File: src/rtl/cmm_result_serializer.sv
// Captures one 4x4 complex result matrix in a single handshake and replays it
// word-by-word on an AXI-Stream master, with optional shift and upper-triangle reduction.
module cmm_result_serializer #(
  parameter int HERMITIAN_ONLY = 0,
  parameter int OUT_SHIFT      = 0
) (
  input  logic          clk,
  input  logic          reset_n,
  input  logic          clken,
  input  logic          s_axis_dout_tvalid,
  output logic          s_axis_dout_tready,
  input  logic [1:0]    s_axis_dout_tuser,
  input  logic [1023:0] s_result_matrix,
  output logic [63:0]   m_axis_tdata,
  output logic          m_axis_tvalid,
  input  logic          m_axis_tready,
  output logic          m_axis_tlast,
  output logic [5:0]    m_axis_tuser
);

  typedef enum logic {S_IDLE, S_SEND} state_t;

  state_t        r_state, w_state_nxt;
  logic [1023:0] r_mat, w_mat_nxt;
  logic [1:0]    r_tag, w_tag_nxt;
  logic [1:0]    r_row, w_row_nxt;
  logic [1:0]    r_col, w_col_nxt;

  logic          w_cap;
  logic          w_beat;
  logic          w_last;
  logic [63:0]   w_elem;
  logic [31:0]   w_re;
  logic [31:0]   w_im;

  assign w_cap  = clken && (r_state == S_IDLE) && s_axis_dout_tvalid;
  assign w_beat = clken && (r_state == S_SEND) && m_axis_tready;
  assign w_last = (r_row == 2'd3) && (r_col == 2'd3);

  always_ff @(posedge clk or negedge reset_n) begin
    if (!reset_n) begin
      r_state <= S_IDLE;
      r_mat   <= '0;
      r_tag   <= '0;
      r_row   <= '0;
      r_col   <= '0;
    end else begin
      r_state <= w_state_nxt;
      r_mat   <= w_mat_nxt;
      r_tag   <= w_tag_nxt;
      r_row   <= w_row_nxt;
      r_col   <= w_col_nxt;
    end
  end

  always_comb begin
    w_state_nxt = r_state;
    w_mat_nxt   = r_mat;
    w_tag_nxt   = r_tag;
    w_row_nxt   = r_row;
    w_col_nxt   = r_col;
    case (r_state)
      S_IDLE: begin
        if (w_cap) begin
          w_mat_nxt   = s_result_matrix;
          w_tag_nxt   = s_axis_dout_tuser;
          w_row_nxt   = '0;
          w_col_nxt   = '0;
          w_state_nxt = S_SEND;
        end
      end
      S_SEND: begin
        if (w_beat) begin
          if (w_last) begin
            w_row_nxt   = '0;
            w_col_nxt   = '0;
            w_state_nxt = S_IDLE;
          end else if (r_col == 2'd3) begin
            // Upper-triangle mode restarts each row on the diagonal.
            w_row_nxt = r_row + 2'd1;
            w_col_nxt = (HERMITIAN_ONLY != 0) ? (r_row + 2'd1) : 2'd0;
          end else begin
            w_col_nxt = r_col + 2'd1;
          end
        end
      end
      default: w_state_nxt = S_IDLE;
    endcase
  end

  assign w_elem = r_mat[{r_row, r_col, 6'd0} +: 64];
  assign w_re   = $signed(w_elem[31:0])  >>> OUT_SHIFT;
  assign w_im   = $signed(w_elem[63:32]) >>> OUT_SHIFT;

  assign s_axis_dout_tready = (r_state == S_IDLE);
  assign m_axis_tvalid      = (r_state == S_SEND);
  assign m_axis_tdata       = m_axis_tvalid ? {w_im, w_re} : '0;
  assign m_axis_tuser       = m_axis_tvalid ? {r_tag, r_row, r_col} : '0;
  assign m_axis_tlast       = m_axis_tvalid && w_last;

endmodule
File: config.mk
export PLATFORM = ihp-sg13g2
export DESIGN_NAME = cmm_result_serializer
export DESIGN_NICKNAME = d
export VERILOG_FILES = /design/src/rtl/cmm_result_serializer.sv
export SDC_FILE = /design/constraint.sdc
export NUM_CORES = 2
export LEC_CHECK = 0
export BUFFER_PORTS_ARGS = -buffer_cell sg13g2_buf_2
export CAP_MARGIN = 20
export CORE_MARGIN = 20
export CORE_UTILIZATION = 45
export CTS_BUF_LIST = sg13g2_buf_8
export DETAILED_ROUTE_END_ITERATION = 6
export GPL_TIMING_DRIVEN = 0
export MAX_ROUTING_LAYER = Metal4
export PLACE_DENSITY = 0.72
export RECOVER_POWER = 100
export SYNTH_ARGS = -nofsm -noshare
export SYNTH_HDL_FRONTEND = slang
export SYNTH_SLANG_ARGS = --single-unit
File: constraint.sdc
create_clock -name clk -period 1.15 [get_ports clk]
set_input_delay 0.0575 -clock clk [delete_from_list [all_inputs] [get_ports clk]]
set_output_delay 0.0575 -clock clk [all_outputs]
set_load 0.02 [all_outputs]
; Yosys cells after proc, flatten, opt, wreduce, memory -nomap -nowiden
; Cells that the tools add are included.
[word_totals]
register_bits = 1031
in_bits = 1031
out_inout_bits = 73
word_cells = 38
[op_classes]
addsub = 2
n_eq_ne = 5
n_shift = 1
n_mux = 15
bitwise_logic = 1
n_reduce_logical = 9
[op_table]
columns = op, n
row1 = indexed part select 1024 x 11 -> 64 bit, 1
row2 = two-way mux 64 bit, 1
row3 = two-way mux 2 bit, 7
row4 = case mux 2 bit (2 select lines), 2
row5 = logical AND 1 bit, 6
row6 = two-way mux 6 bit, 1
row7 = "adder 2 x 1 -> 2 bit, second input constant", 2
row8 = "equality test 2 bit, second input constant", 2
row9 = "inequality test 2 x 1 -> 1 bit, second input constant", 2
row10 = AND reduction 2 bit, 2
row11 = two-way mux 1 bit, 3
row12 = "inequality test 3 x 1 -> 1 bit, second input constant", 1
row13 = AND reduction 3 bit, 1
row14 = case mux 1 bit (2 select lines), 1
row15 = inverter 1 bit, 1

; Logic depth before layout (Yosys ltp)
[depth]
ltp_word = 5
ltp_mapped = 8
mapped_depth_nobuf = 4

; Worst setup path after synthesis
; No wires, ideal clock.
[synth_path]
kind = reg2out
start = register r_state, in the netlist m_axis_tvalid
end = output m_axis_tdata[10]
arrival_ps = 958
required_time_ps = 1092
path_slack_ps = 135
path_stages_with_launch = 9
path_buffers = 4
cell_sequence = dfrbpq_1 buf_8 and2_1 buf_4 buf_16 buf_8 o21ai_1 nor4_2 a21o_1
[synth_via]
elab_chain_len = 1
[synth_rtl]
columns = item, line_no
row1 = from (decl), 23  ; state_t r_state, w_state_nxt;
row2 = from (signal assigned), 48  ; r_state <= w_state_nxt;
row3 = two-way mux 64 bit, 97  ; assign m_axis_tdata = m_axis_tvalid ? {w_im, w_re} : '0;
row4 = to (decl), 14  ; output logic [63:0] m_axis_tdata,
; No other way between the ends.

; Worst setup path in the final report
[layout_path]
start = register r_state, in the netlist m_axis_tvalid
end = output m_axis_tvalid
[layout_rtl]
columns = item, line_no
row1 = to (decl), 15  ; output logic m_axis_tvalid,
; No word-level cell between the ends.

==> flow_metrics.py <==
metrics = {
    "floorplanning": {
        "tap_cells": 0,
        "num_rows": 118,
        "core_um2": 201300,
        "die_width_um": 491.4,
        "ios": 1104,
        "dieArea_um2": 241400,
        "die_h_um": 491.4,
        "initial_core_util_pct": 45.55,
    },
    "sta": {
        "fmax_mhz": 442.0,
        "fin_crit_sh_pct": 196.7,
        "holdWs_ns": 0.1299,
        "slew_headroom_pct": 79.73,
        "fin_skew_ns": 0.01452,
        "hold_violations": 0,
        "rsz0062_at_grt": "true",
        "drv_fanout": 1,
        "setup_viol": 1318,
        "final.setup.worst_slack_ns": -1.112,
        "slew_violations": 0,
        "period_needed_ns": 2.262,
        "tightest_slew_ns": 0.5083,
    },
    "routing": {
        "drt_iter0_markers": 3921,
        "drt-vias-per-instance": 6.983,
        "drt-metal2-wl_um": 166500,
        "final_antenna_net_count": 0,
        "route.metal3.wl_um": 149700,
        "vias": 45770,
        "route.metal4.wl_um": 31860,
        "dr.pass1.iters": 5,
        "drc": 0,
        "drt_wl_total_um": 348100,
        "wl_per_cell_um": 53.11,
    },
    "outcome": {
        "status": "complete, but fails checks",
        "violations": "fanout limit, setup timing",
    },
    "pwr": {
        "p_leak_nw": 5865,
        "cellPowerDensity_nw_per_um2": 1310,
        "power.total_mw": 175.1,
        "peakVddDrop_mv": 21.11,
    },
    "hold_path": {
        "hold_path_class": "in2reg",
        "hold_depth": 3,
    },
    "clock_tree": {
        "cts_max_level": 5,
        "root_buffer": "buf_8",
        "clock_sinks": 1031,
        "cts.clk_slew.worst_paths_ns": 0.04,
        "cts_tree": "done",
        "cts.path.max_buffers": 4,
        "insertion_delay_ns": 0.48,
        "cts_buffers": 178,
    },
    "global_route": {
        "grt_pass1_wl_um": 461600,
        "antenna_found_initial": 3,
        "grtUsageTotal_pct": 24.50,
        "grt_max_degree": 17,
        "grt-ovfl-total": 0,
        "grt_pass1_vias": 46000,
    },
    "final_layout": {
        "ff_latch_area_um2": 50510,
        "fillers": 8025,
        "drive_gt1_share_pct": 30.24,
        "area_delta_synth_final_pct": 45.77,
        "multi_input_area_um2": 34760,
        "instances_no_fill": 6554,
        "fin_nets": 7581,
    },
    "setup_path": {
        "cp-start-kind": "flop",
        "critPathMaxFanout": 3,
        "arrival_ns": 2.20,
        "critPathCaptureType": "output port",
        "worst-r2r-cell-count": 7,
        "cp.required_ns": 1.09,
        "crit_type": "reg2out",
    },
    "yosys": {
        "synth_cells": 3666,
        "postSynthAreaPerCell_um2": 25.01,
        "synth_nets": 4697,
        "synth_seq_cells": 1031,
        "seq_area_frac_synth_pct": 55.09,
        "synth_area_leaders": "dfrbpq_1, mux2_1, buf_8, o21ai_1, buf_16",
        "synth.cell_area_um2": 91680,
        "synth_warnings": 1,
        "ys_types": 30,
        "yosysTopAreaCellShare_pct": 55.09,
        "yosysTopAreaCell": "dfrbpq_1",
    },
    "placement": {
        "dp_cells": 5200,
        "port_buffers": 1103,
        "dpl.hpwl_um": 252900,
        "gp_congestion": 0.7739,
    },
    "job": {
        "maxCapViolations": 0,
    },
}
==> routing by layer <==
metal / share of wire, % / global-route usage [%] / up-vias
Metal1: - / - / 19820
Metal2: 48 / 41.92 / 23010
Metal3: 43 / 27.60 / 2931
Metal4: 9.2 / 3.246 / 0
Metal5: 0 / - / -
==> sequential cells by signal (all words and copies together), names as in the netlist <==
| name | flops |
|---|---|
| m_axis_tvalid | 1 |
| r_col | 2 |
| r_mat | 1024 |
| r_row | 2 |
| r_tag | 2 |
==> cells in the mapped netlist <==
library cell	count
nor3_1	2
nand2_2	1
buf_8	158
mux2_2	1
nand2b_1	193
inv_1	6
buf_4	60
buf_16	42
nor3_2	1
nor4_1	1
mux2_1	1345
nand3b_1	1
or2_1	1
dfrbpq_1	1031
buf_1	1
a21o_1	64
nand3_1	1
a22oi_1	1
nor4_2	63
and2_1	5
nor2_2	2
nor2_1	261
buf_2	21
o21ai_1	265
a21oi_1	66
nand2_1	5
inv_4	1
or2_2	1
a221oi_1	64
nand2b_2	2
==> final timing paths <==
path / start / to / slack [ns]
max: m_axis_tvalid / m_axis_tvalid / -1.11
min in group asynchronous: reset_n / r_mat[79] / 0.27
min: s_result_matrix[549] / r_mat[549] / 0.13
min reg2reg: r_mat[233] / r_mat[233] / 0.31
max reg2reg: m_axis_tvalid / r_mat[519] / -0.46
max in group asynchronous: reset_n / r_mat[775] / -0.34
==> cell families (layout without fill, tap and decap cells) <==
kind of cell / Yosys count / in the layout / share of synthesized area [%]
multiplexers: 1346 / 1346 / 26.64
AO/OA/AOI/OAI: 460 / 460 / 5.187
flip-flops: 1031 / 1031 / 55.09
AND/OR/NAND/NOR: 540 / 540 / 5.724
buffers and inverters: 289 / 3173 / 7.356
other: 0 / 4 / 0
==> layout make-up <==
class	count	area share, %
buffer	276	5.610
multi-input combinational	2346	26.01
timing repair buffer	2710	27.37
clock buffer	179	3.159
clock inverter	1	0.004073
inverter	7	0.03666
antenna	4	0.01629
sequential	1031	37.80
==> report_power, final <==
group	internal, mW	switching (mW)
logic	41.2	32.4
clock network	11.5	10.1
registers	72.9	7.08
total	126	49.5
==> what timing repair did <==
item | CTS | global route
gates resized for setup | 574 | 275
hold buffers | 1029 | 0
cloned | 0 | 0
pin swaps | 103 | 68
endpoints found under the setup margin | 1350 | 966
endpoints found under the hold margin | 1028 | 0
setup buffers | 76 | 74
==> metrics by stage <==
stage | util, % | setup WS [ns] | TNS [ns] | cell area [um^2]
3_5_place_dp | 52.08 | -1.815 | -879.34 | 104800
6_report | 66.40 | -1.112 | -332.72 | 133600
2_1_floorplan | - | 0.1346 | 0 | 91680
3_3_place_gp | 50.53 | -12.21 | - | 101700
4_1_cts | 65.00 | -1.149 | -242.33 | 130800
5_1_grt | 66.40 | -1.330 | -441.25 | 133600
==> cell usage in the layout, fill, tap and decap left out, drive strengths merged, types with 2 or more instances in the layout <==
cell	netlist	layout
nor3	3	3
inv	7	8
o21ai	265	265
a21o	64	64
nor4	64	64
mux2	1346	1346
buf	282	2136
nor2	263	263
dlygate4sd3	0	1029
antennanp	0	4
a221oi	64	64
nand2	6	6
or2	2	2
and2	5	5
a21oi	66	66
nand2b	195	195
dfrbpq	1031	1031
==> critical path, stage by stage (launching register included) <==
cell	delay (ns)
dfrbpq_1	0.22
buf_1	0.08
buf_1	0.07
buf_1	0.07
buf_1	0.06
buf_1	0.06
buf_1	0.06
buf_1	0.06
buf_1	0.07
buf_1	0.08
buf_1	0.07
buf_1	0.06
buf_1	0.07
buf_1	0.07
buf_1	0.07
buf_1	0.07
buf_1	0.07
buf_1	0.08
buf_1	0.09
buf_1	0.09
buf_2	0.09
buf_8	0.08
No activity file was read; power rests on OpenSTA's default activity.
